## config.mk

```make
export PLATFORM = ihp-sg13g2
export DESIGN_NAME = vector_out_streamer
export DESIGN_NICKNAME = d
export VERILOG_FILES = /design/src/rtl/vector_out_pkg.sv /design/src/rtl/vector_fifo.sv /design/src/rtl/vector_out_streamer.sv
export SDC_FILE = /design/constraint.sdc
export NUM_CORES = 1
export LEC_CHECK = 0
export ABC_AREA = 1
export BUFFER_PORTS_ARGS = -buffer_cell sg13g2_buf_2
export CAP_MARGIN = 5
export CORE_ASPECT_RATIO = 1.25
export CORE_MARGIN = 24
export CORE_UTILIZATION = 54
export CTS_CLUSTER_SIZE = 6
export DETAILED_ROUTE_END_ITERATION = 7
export GPL_ROUTABILITY_DRIVEN = 0
export HOLD_SLACK_MARGIN = 0.15
export PLACE_DENSITY_LB_ADDON = 0.08
export SLEW_MARGIN = 20
export SYNTH_ARGS = -nofsm -noshare
export SYNTH_HDL_FRONTEND = slang
export SYNTH_SLANG_ARGS = --single-unit
```

## constraint.sdc

```tcl
create_clock -name clock -period 1.3 [get_ports clock]
set_clock_uncertainty 0.15 [all_clocks]
set_input_delay 0.195 -clock clock [delete_from_list [all_inputs] [get_ports clock]]
set_output_delay 0.195 -clock clock [all_outputs]
set_load 0.01 [all_outputs]
```

## src/rtl/vector_out_pkg.sv

```systemverilog
// Shared types and defaults for the vector output streamer.
package vector_out_pkg;
    localparam int DEF_DATA_WIDTH  = 16;
    localparam int DEF_VECTOR_SIZE = 6;

    typedef enum logic {
        IDLE   = 1'b0,
        STREAM = 1'b1
    } state_t;
endpackage

```

## src/rtl/vector_fifo.sv

```systemverilog
// Circular vector FIFO; a push while full is legal only when a pop happens in the same cycle.
module vector_fifo #(
    parameter int WIDTH = 96,
    parameter int DEPTH = 4
) (
    input  logic                       clock,
    input  logic                       reset,
    input  logic                       push,
    input  logic [WIDTH-1:0]           din,
    input  logic                       pop,
    output logic [WIDTH-1:0]           dout,
    output logic                       full,
    output logic                       empty,
    output logic [$clog2(DEPTH):0]     count
);
    localparam int PW = $clog2(DEPTH);
    localparam int CW = PW + 1;

    logic [WIDTH-1:0] r_mem [DEPTH];
    logic [PW-1:0]    r_wr;
    logic [PW-1:0]    r_rd;
    logic [CW-1:0]    r_count;

    assign dout  = r_mem[r_rd];
    assign full  = (r_count == CW'(DEPTH));
    assign empty = (r_count == '0);
    assign count = r_count;

    always_ff @(posedge clock) begin
        if (push) r_mem[r_wr] <= din;
    end

    // Pointers are PW bits wide, so they wrap modulo DEPTH on their own.
    always_ff @(posedge clock or negedge reset) begin
        if (!reset) begin
            r_wr    <= '0;
            r_rd    <= '0;
            r_count <= '0;
        end else begin
            if (push) r_wr <= r_wr + PW'(1);
            if (pop)  r_rd <= r_rd + PW'(1);
            if (push && !pop)      r_count <= r_count + CW'(1);
            else if (pop && !push) r_count <= r_count - CW'(1);
        end
    end
endmodule

```

## src/rtl/vector_out_streamer.sv

```systemverilog
// Buffers CPU output vectors and streams them element by element over a valid/ready port.
// Optional transfer counter output elemCount when VECTOR_OUT_STREAMER_COUNT_EN is defined.
module vector_out_streamer
    import vector_out_pkg::*;
#(
    parameter int DATA_WIDTH  = DEF_DATA_WIDTH,
    parameter int VECTOR_SIZE = DEF_VECTOR_SIZE,
    parameter int FIFO_DEPTH  = 4
) (
    input  logic                              clock,
    input  logic                              reset,
    input  logic [VECTOR_SIZE*DATA_WIDTH-1:0] vecIn,
    input  logic                              vecValid,
    output logic [DATA_WIDTH-1:0]             elemData,
    output logic                              elemValid,
    input  logic                              elemReady,
    output logic                              elemLast,
    output logic [$clog2(VECTOR_SIZE)-1:0]    elemIndex,
    output logic [$clog2(FIFO_DEPTH):0]       fifoCount,
    output logic                              overflow
`ifdef VECTOR_OUT_STREAMER_COUNT_EN
    ,output logic [31:0]                      elemCount
`endif
);
    localparam int VW = VECTOR_SIZE * DATA_WIDTH;
    localparam int IW = $clog2(VECTOR_SIZE);
    localparam logic [IW-1:0] LAST_IDX = IW'(VECTOR_SIZE - 1);

    state_t        r_state;
    state_t        w_next;
    logic [VW-1:0] r_shift;
    logic [IW-1:0] r_idx;
    logic          r_overflow;
    logic          w_push;
    logic          w_pop;
    logic          w_full;
    logic          w_empty;
    logic          w_xfer;
    logic [VW-1:0] w_head;

    vector_fifo #(.WIDTH(VW), .DEPTH(FIFO_DEPTH)) u_fifo (
        .clock (clock),
        .reset (reset),
        .push  (w_push),
        .din   (vecIn),
        .pop   (w_pop),
        .dout  (w_head),
        .full  (w_full),
        .empty (w_empty),
        .count (fifoCount)
    );

    // A full FIFO still accepts a vector when the head leaves in the same cycle.
    assign w_push    = vecValid && (!w_full || w_pop);
    assign w_xfer    = elemValid && elemReady;
    assign elemLast  = (r_state == STREAM) && (r_idx == LAST_IDX);
    assign elemData  = r_shift[DATA_WIDTH-1:0];
    assign elemIndex = r_idx;
    assign overflow  = r_overflow;

    always_ff @(posedge clock or negedge reset) begin
        if (!reset) r_state <= IDLE;
        else        r_state <= w_next;
    end

    always_comb begin
        w_next = r_state;
        case (r_state)
            IDLE:    if (!w_empty) w_next = STREAM;
            STREAM:  if (elemReady && elemLast && w_empty) w_next = IDLE;
            default: w_next = IDLE;
        endcase
    end

    always_comb begin
        elemValid = 1'b0;
        w_pop     = 1'b0;
        case (r_state)
            IDLE:   w_pop = !w_empty;
            STREAM: begin
                elemValid = 1'b1;
                w_pop     = elemReady && (r_idx == LAST_IDX) && !w_empty;
            end
            default: ;
        endcase
    end

    always_ff @(posedge clock or negedge reset) begin
        if (!reset) begin
            r_shift    <= '0;
            r_idx      <= '0;
            r_overflow <= 1'b0;
        end else begin
            if (w_pop) begin
                r_shift <= w_head;
                r_idx   <= '0;
            end else if (w_xfer) begin
                r_shift <= r_shift >> DATA_WIDTH;
                r_idx   <= r_idx + IW'(1);
            end
            if (vecValid && !w_push) r_overflow <= 1'b1;
        end
    end

`ifdef VECTOR_OUT_STREAMER_COUNT_EN
    logic [31:0] r_count;
    assign elemCount = r_count;

    always_ff @(posedge clock or negedge reset) begin
        if (!reset)      r_count <= '0;
        else if (w_xfer) r_count <= r_count + 32'd1;
    end
`endif
endmodule
```

==> After elaboration in Yosys (flattened, before gate mapping) <==
Memory sizes are Yosys's and may differ from the RTL's.
Index checks and enable logic that the tools add are counted.
{ "op_classes": {"n_eq_ne": 2, "add_sub_neg": 5, "magnitude_cmp": 0, "muxes": 13, "reduce_logical": 18, "shifts": 0, "div_mod_pow": 0, "bitwise_logic": 1, "n_mul": 0} }
{ "ops": {"columns": ["operator", "count"], "rows": [
  ["$mux W96", 2],
  ["$mux W3", 4],
  ["$logic_and A1 B1 Y1", 10],
  ["$add A3 B1 Y3 const B", 2],
  ["$eq A3 B3 Y1 const B", 2],
  ["$mux W1", 5],
  ["$add A2 B1 Y2 const B", 2],
  ["$logic_not A1 Y1", 4],
  ["$pmux W1 S2", 2],
  ["$reduce_bool A2 Y1", 2],
  ["$logic_not A3 Y1", 1],
  ["$sub A3 B1 Y3 const B", 1],
  ["$logic_or A1 B1 Y1", 1],
  ["$not A1 Y1", 1]
]} }
{ "word_totals": {"output_inout_bits": 25, "latchBits": 0, "regBits": 108, "memories": 1, "word_cells": 47, "mem_bits_ro": 0, "ram_bits": 384, "in_bits": 100} }
{ "memory_table": {"columns": ["memory", "words", "width", "rd", "rd_clocked_by_memory_dff", "write_ports", "line_no", "text"], "rows": [
  ["u_fifo.r_mem", 4, 96, 1, 0, 1, "vector_fifo.sv:19", "logic [WIDTH-1:0] r_mem [DEPTH];"]
]} }

==> Depth between registers and ports, before layout <==
Gate-level depths: netlist of run 1.
{ "logic_depth": {"depth_word": 10, "depth_mapped": 14, "mapped_depth_nobuf": 12} }

==> Modules after synthesis <==
Synthesis of run 1 repeated with hierarchy kept, for this count alone.
{ "unflattened": {"hier_cells": 2647, "area_unflattened_um2": 42801.7} }
{ "modules_own_cells": {"columns": ["mod", "cells_per_inst", "n_inst", "area_each_um2", "seq_area_each_um2"], "rows": [
  ["vector_fifo", 1923, 1, 32481.4, 19154.6],
  ["vector_out_streamer", 724, 1, 10320.3, 4947.9]
]} }

==> Worst setup path after synthesis of run 1 <==
OpenSTA, ideal clock, no wires.
{ "synth_timing": {"path_kind": "reg2reg", "startpoint": "register r_idx[1] (netlist: elemIndex[1])", "endpoint": "memory u_fifo.r_mem[1][61]", "t_required_ns": 1.027, "setup_ns": 0.123, "period_less_slack_ns": 1.355, "setup_slack_ns": -0.055, "path_stages_with_launch": 15, "path_buffers": 4, "arrival_ns": 1.082, "cell_sequence": "dfrbpq_1 inv_4 nand3_1 nor2b_2 nor3_2 nor2b_2 buf_8 inv_8 nor2_2 nand2_2 buf_8 buf_16 buf_16 nand2_1 o21ai_1"} }
{ "synth_between": {"elab_chain_len": 8} }
{ "synth_lines": {"columns": ["item", "line_no", "text"], "rows": [
  ["start, declared", "vector_out_streamer.sv:32", "logic [IW-1:0] r_idx;"],
  ["start signal, assigned", "vector_out_streamer.sv:99", "r_idx <= r_idx + IW'(1);"],
  ["$eq A3 B3 Y1", "vector_out_streamer.sv:82", "w_pop = elemReady && (r_idx == LAST_IDX) && !w_empty;"],
  ["$logic_and A1 B1 Y1 (2 in series)", "vector_out_streamer.sv:82", null],
  ["$pmux W1 S2", "vector_out_streamer.sv:78", "case (r_state)"],
  ["$logic_or A1 B1 Y1", "vector_out_streamer.sv:54", "assign w_push = vecValid && (!w_full || w_pop);"],
  ["$logic_and A1 B1 Y1", "vector_out_streamer.sv:54", null],
  ["$mux W1", "vector_fifo.sv:30", "if (push) r_mem[r_wr] <= din;"],
  ["$mux W1 (not written as such)", "vector_fifo.sv:30", null],
  ["end, declared", "vector_fifo.sv:19", null]
]} }
Every way passes these cells.

==> Worst setup path after layout of run 1 <==
{ "layout_timing": {"startpoint": "register r_idx[1] (netlist: elemIndex[1])", "endpoint": "memory u_fifo.r_mem[3][72]"} }
The elaborated chain is that of the path after synthesis.

==> flow_summary.json, run 1 <==
{
  "outcome": "complete, but fails checks",
  "violations": "fanout limit, setup timing",
  "p_int_mw": 56.30,
  "synth_comb_area_leader": "compound AO/OA/AOI/OAI gates",
  "post-place-ws_ns": -0.3581,
  "ys_warn_count": 1,
  "sw_frac_of_total_pct": 25.82,
  "fin_ws_ns": -0.2627,
  "rows": 81,
  "p_total_mw": 75.89,
  "seqPwrFrac_pct": 43.0,
  "portBuffers": 124,
  "ys_ff_latch": 492,
  "nWellTaps": 0,
  "period_share_pct": 120.2,
  "grt_pass1_vias": 20400,
  "cts_made_buffers": 99,
  "synth.area.mux_share_pct": 0,
  "placed_cell_area_um2": 47890,
  "cts_buffer_depth": 3,
  "synth_cell_types": 27,
  "synth_compound_gate_area_share_pct": 19.32,
  "synthSimpleGateAreaFrac_pct": 11.71,
  "fillers": 2423,
  "clk_latency_ns": 0.33,
  "min_period_ns": 1.563,
  "synthCells": 2373,
  "cap_violations": 0,
  "synth_sequential_area_ratio_pct": 57.81,
  "ant_nets": 0,
  "utilization_pct": 82.44,
  "root_buffer": "buf_16",
  "post_drt_wl_per_cell_um": 27.67,
  "drv_fanout": 1,
  "dp_hpwl_um": 64140,
  "grt_pass1_wl_um": 141500,
  "vias": 20550,
  "h-tree-depth": 4,
  "grt_antenna_before_repair": 0,
  "crit_type": "reg -> reg",
  "synth_area_leaders": "dfrbpq_1 58%, o21ai_1 8.4%, nand2_1 7.7%, a21oi_1 6.3%, a22oi_1 4.6%",
  "die_w_um": 296.6,
  "drive_gt1_share_pct": 24.46,
  "crit_family": "buffers and inverters",
  "rsz0062_at_grt": "true",
  "finish.instance_area_um2": 62640,
  "cp.arrival_ns": 1.60,
  "via_per_inst": 5.851,
  "worst_pin_slew_ns": 0.2547,
  "crit_fanout": 8,
  "wl_um": 97160,
  "cp_cell_sequence": "inv_4 -> nand3_1 -> nor2b_2 -> nor3_2 -> nor2b_2 -> buf_8 -> inv_8 -> nor3_2 -> buf_2 -> buf_8 -> buf_16 -> buf_8 -> nor2_2 -> a21oi_1",
  "drt_iter0_markers": 1350,
  "holdWs_ns": 0.1377,
  "powerDensity_nw_per_um2": 1212,
  "share_comb_of_total_power_pct": 33.4,
  "grt_max_degree": 17,
  "switching_power_mw": 19.59,
  "critPathSlowestCell": "dfrbpq_2",
  "timing.final.hold_violations": 0,
  "drc": 0,
  "peakVddDrop_uv": 19530,
  "cts_tree": "done",
  "setup_violations": 483,
  "synth_area_per_cell_um2": 17.57,
  "drt-pass1-iter-count": 5,
  "synth_top_area_share_pct": 57.81,
  "relSlewSlack_pct": 89.84,
  "startpoint_type": "register",
  "num_antenna_cells": 0,
  "endpoint_kind": "register",
  "slew_violations": 0,
  "clockPowerShare_pct": 23.6,
  "cts_sinks": 492,
  "place_inst": 3075,
  "fmax_ghz": 0.6399,
  "leakage_nw": 1587,
  "synth_area_um2": 41700,
  "start_util_pct": 54.88,
  "crit_path_max_incr_delay_ns": 0.19,
  "critPathMostFrequentCell": "buf_8",
  "core_area_um2": 75980,
  "grt-ovfl-total": 0,
  "regArea_um2": 24110,
  "path_clk_slew_ns": 0.02,
  "area_delta_synth_final_pct": 50.21,
  "synth_top_area_cell": "dfrbpq_1",
  "tns_ns": -83.82,
  "die_height_um": 358.7,
  "worstHoldPathType": "reg -> reg",
  "synth-xor-area-share_pct": 0.2089,
  "multiInputGateArea_um2": 13870,
  "required_ns": 1.34,
  "nNetsFinal": 3596,
  "worst-path-buf-inv": 7,
  "ioPinCount": 125,
  "dieArea_um2": 106400,
  "layout.cells.non_filler": 3512,
  "grtUsageTotal_pct": 11.17
}
## path summary, 6_finish.rpt
check                                          from                  end  slack (ns)  cells past startpoint
worst max-delay path                   elemIndex[1]  u_fifo.r_mem[3][72]       -0.26                     14
worst min-delay path            u_fifo.r_mem[3][77]  u_fifo.r_mem[3][77]        0.14                      2
worst max register to register         elemIndex[1]  u_fifo.r_mem[3][72]       -0.26                     14
worst min register to register  u_fifo.r_mem[3][77]  u_fifo.r_mem[3][77]        0.14                      2
max in group asynchronous                     reset           r_shift[8]        0.25                      4
min in group asynchronous                     reset          r_shift[15]        0.38                      2
## registers in the layout, indices dropped and copies added, names as in the netlist
name          flops
u_fifo.r_mem    384
r_shift          96
elemIndex         3
u_fifo.count      3
u_fifo.r_rd       2
u_fifo.r_wr       2
overflow          1
r_state           1
## worst register-to-register path, stage by stage, from the launching register on
cell      delay [ns]
dfrbpq_2        0.19
inv_4           0.02
nand3_1         0.11
nor2b_2         0.10
nor3_2          0.07
nor2b_2         0.06
buf_8           0.09
inv_8           0.02
nor3_2          0.09
buf_2           0.13
buf_8           0.10
buf_16          0.10
buf_8           0.08
nor2_2          0.03
a21oi_1         0.09
## cells in the final DEF, fill, tap and decap left out, types with 2 or more instances in the layout
cell type	netlist	final
a21oi_1	289	230
a21oi_2	0	59
a22oi_1	176	176
buf_1	63	119
buf_16	22	237
buf_2	37	190
buf_4	13	30
buf_8	64	115
dfrbpq_1	492	490
dfrbpq_2	0	2
dlygate4sd3_1	0	264
inv_1	187	184
inv_2	2	4
inv_4	2	3
nand2_1	441	394
nand2_2	70	117
nand2b_1	2	2
nand3_1	5	5
nor2_1	103	8
nor2_2	2	97
nor2b_2	2	2
nor3_1	2	2
nor3_2	2	2
o21ai_1	387	387
tiehi	1	384
xnor2_1	5	5
## power groups by stage
stage	sequential, mW	clock (mW)	combinational (mW)
5_1_grt	33.1	18.5	27.3
4_1_cts	32.4	17.9	22.5
3_3_place_gp	32.6	0	16.6
3_5_place_dp	32.8	0	17.1
2_1_floorplan	31.9	0	11.3
6_report	32.6	17.9	25.4
## repair_timing
item | in CTS | in global routing
pin swaps | 20 | 33
hold endpoints to repair | 406 | 4
hold buffers | 263 | 1
setup buffers | 44 | 29
endpoints found under the setup margin | 486 | 489
gates resized for setup | 212 | 237
gates cloned | 0 | 0
## cell usage after synthesis
cell type  number
nor3_1          2
nor3_2          2
a21o_1          1
buf_1          63
inv_8           1
buf_4          13
nand2b_1        2
inv_1         187
nand2_1       441
buf_2          37
a22oi_1       176
nor2_2          2
inv_4           2
tiehi           1
dfrbpq_1      492
nor2_1        103
nor2b_2         2
a21oi_1       289
nand3_1         5
xor2_1          1
inv_2           2
nor2b_1         1
buf_16         22
buf_8          64
xnor2_1         5
o21ai_1       387
nand2_2        70
## cell type report
type | count | share of cell area [%]
Inverter | 192 | 1.726
Timing Repair Buffer | 838 | 24.97
Multi-Input combinational cell | 1489 | 22.14
Clock buffer | 117 | 8.230
Tie cell | 384 | 4.449
Sequential cell | 492 | 38.49
## kinds of logic (layout without fill, tap and decap cells)
group,Yosys count,after routing
DFF,492,492
and+or+nand+nor,630,630
buffers and inverters,391,1147
AOI/OAI and AO/OA,853,853
xor gates and xnor gates,6,6
other,1,384
## layer usage
layer	vias to the layer above	routed length, µm	share of wire, %	GRT usage, %
Metal1	10280	-	-	-
Metal3	638	38280	39	16.20
Metal4	2	4372	4.5	0.1213
Metal5	-	3	0.0031	0
Metal2	9624	54500	56	29.89
Power figures use the tool's default switching activity.
==> inputs of run 2 (changes only) <==
Settings changed: CORE_UTILIZATION 54 to 45, CTS_BUF_LIST set to sg13g2_buf_2, MAX_ROUTING_LAYER set to Metal4.
==> run 2 against run 1 <==
Against the previous run:
- the run still ends with fanout limit, setup timing unresolved
- die area up 17%
- cell count up 4.3%
- via count down 3.0%
==> flow_summary.json, run 2 (synthesis gave the netlist of run 1 again) <==
{
  "outcome": "complete, but fails checks",
  "violations": "fanout limit, setup timing",
  "grt_pass1_wl_um": 143600,
  "layout_commonest_cell": "dfrbpq_1",
  "wl_um": 94530,
  "leakage_nw": 2446,
  "cp_cell_sequence": "nand3_1 -> nor2b_2 -> nor3_2 -> nor2b_2 -> buf_8 -> inv_8 -> buf_1 -> nor3_2 -> buf_2 -> buf_16 -> buf_16 -> buf_16 -> buf_16 -> nor2_2 -> a21oi_1",
  "crit_type": "reg -> reg",
  "critPathSlowestCell": "dfrbpq_2",
  "drive_gt1_share_pct": 27.37,
  "critPathMostFrequentCell": "buf_16",
  "rows": 89,
  "cts_sinks": 492,
  "layout.cells.non_filler": 3662,
  "worstHoldPathType": "reg -> reg",
  "h-tree-depth": 5,
  "wl_metal2_um": 53460,
  "grt_antenna_before_repair": 1,
  "reg.largest.list": "u_fifo.r_mem: 384 flops, r_shift: 96 flops",
  "r2r_slack_ns": -0.37,
  "nWellTaps": 0,
  "largest_register_ffs": 384,
  "min-delay-start": "r_shift[60]",
  "drt-pass1-iter-count": 5,
  "cp.arrival_ns": 2.01,
  "metal4_length_um": 2515,
  "rsz0062_at_grt": "true",
  "post_drt_wl_per_cell_um": 25.81,
  "path_clk_slew_ns": 0.07,
  "cts_buffer_depth": 4,
  "root_buffer": "buf_2",
  "place_inst": 3079,
  "top_register": "u_fifo.r_mem",
  "die_w_um": 320.3,
  "fmax_ghz": 0.5972,
  "worst_pin_slew_ns": 0.2768,
  "via_per_inst": 5.442,
  "grt_pass1_vias": 20820,
  "required_ns": 1.64,
  "die_height_um": 388.3,
  "setup_violations": 496,
  "hold_depth": 2,
  "startpoint_type": "register",
  "reg2reg_depth": 15,
  "worst-path-buf-inv": 8,
  "cts_made_buffers": 162,
  "slew_violations": 0,
  "tns_ns": -132.45,
  "relSlewSlack_pct": 88.96,
  "min_period_ns": 1.675,
  "area_delta_synth_final_pct": 48.92,
  "clk_latency_ns": 0.64,
  "crit_fanout": 6,
  "drc": 0,
  "dp_hpwl_um": 66490,
  "holdWs_ns": 0.1419,
  "vias": 19930,
  "timing.rr.end": "u_fifo.r_mem[3][85]",
  "crit_family": "buffers and inverters",
  "final_cell_mix": "468 x dfrbpq_1, 407 x nand2_1, 387 x o21ai_1",
  "crit_path_max_incr_delay_ns": 0.21,
  "dieArea_um2": 124400,
  "timing.final.hold_violations": 0,
  "start_util_pct": 45.54,
  "metal3_length_um": 38560,
  "endpoint_kind": "register",
  "ant_nets": 0,
  "fin_ws_ns": -0.3746,
  "utilization_pct": 67.82,
  "period_share_pct": 128.8,
  "nNetsFinal": 3689,
  "ioPinCount": 125,
  "post-place-ws_ns": -0.3429,
  "drt_iter0_markers": 949,
  "powerDensity_nw_per_um2": 1047,
  "portBuffers": 124,
  "grt-ovfl-total": 0,
  "cap_violations": 0,
  "worstReg2RegStart": "elemIndex[2]",
  "grtUsageTotal_pct": 13.40,
  "cts_tree": "done",
  "worstHoldEndpoint": "r_shift[44]",
  "peakVddDrop_uv": 19190,
  "drv_fanout": 1,
  "core_area_um2": 91560,
  "grt_max_degree": 17
}
run 2: changes by cell type in the layout (fill, tap and decap cells not counted), sizes merged:
cell	previous run	this run
dlygate4sd3	264	252
inv	192	248
antennanp	0	1
buf	691	796
run 2: per-layer routing:
layer | vias to the layer above | global-route usage (%) | share of wire, %
Metal2 | 9080 | 25.38 | 57
Metal4 | 0 | 0.02055 | 2.7
Metal5 | - | - | 0
Metal3 | 386 | 14.52 | 41
Metal1 | 10460 | - | -
run 2: worst max-delay path by stage:
stage | from | endpoint | slack [ns] | depth (start not counted)
4_1_cts | elemIndex[1] | elemLast | -0.30 | 4
3_5_place_dp | elemIndex[1] | u_fifo.r_mem[3][91] | -0.34 | 13
6_report | elemIndex[2] | u_fifo.r_mem[3][85] | -0.37 | 15
3_3_place_gp | elemReady | u_fifo.r_mem[3][59] | -0.21 | 11
5_1_grt | elemIndex[1] | u_fifo.r_mem[3][89] | -0.49 | 16
2_1_floorplan | elemIndex[1] | u_fifo.r_mem[1][61] | -0.04 | 14
run 2: cell type report:
class | count | area, µm²
Timing Repair Buffer | 868 | 18210
Tie cell | 384 | 2787
Fill cell | 4239 | 29460
Clock buffer | 180 | 1633
Antenna cell | 1 | 5.443
Inverter | 192 | 1081
Sequential cell | 492 | 24150
Multi-Input combinational cell | 1489 | 13930
Clock inverter | 56 | 312.1
run 2: stage by stage:
step           total power, mW  area (µm²)
6_report                 65.01       62100
5_1_grt                  68.30       62100
4_1_cts                  63.41       60410
3_5_place_dp             50.20       48050
3_3_place_gp             49.72       48020
2_1_floorplan            43.22       45020
run 2: timing repair:
item | in CTS | in global routing
setup endpoints to repair | 511 | 514
resized for setup | 497 | 176
pin swaps | 23 | 23
gates cloned | 0 | 0
hold endpoints to repair | 599 | 10
setup buffers | 78 | 33
hold buffers | 250 | 2
run 2: tightest hold or removal path: stages, from the launching register on:
cell      delay, ns
dfrbpq_1       0.20
inv_1          0.04
o21ai_1        0.05
run 2: report_power, final:
group / internal [mW] / total (mW) / switching, mW
Combinational: 14.3 / 25.6 / 11.3
Sequential: 29.9 / 32.5 / 2.66
Clock: 2.86 / 6.88 / 4.01
Total: 47.1 / 65.0 / 18.0
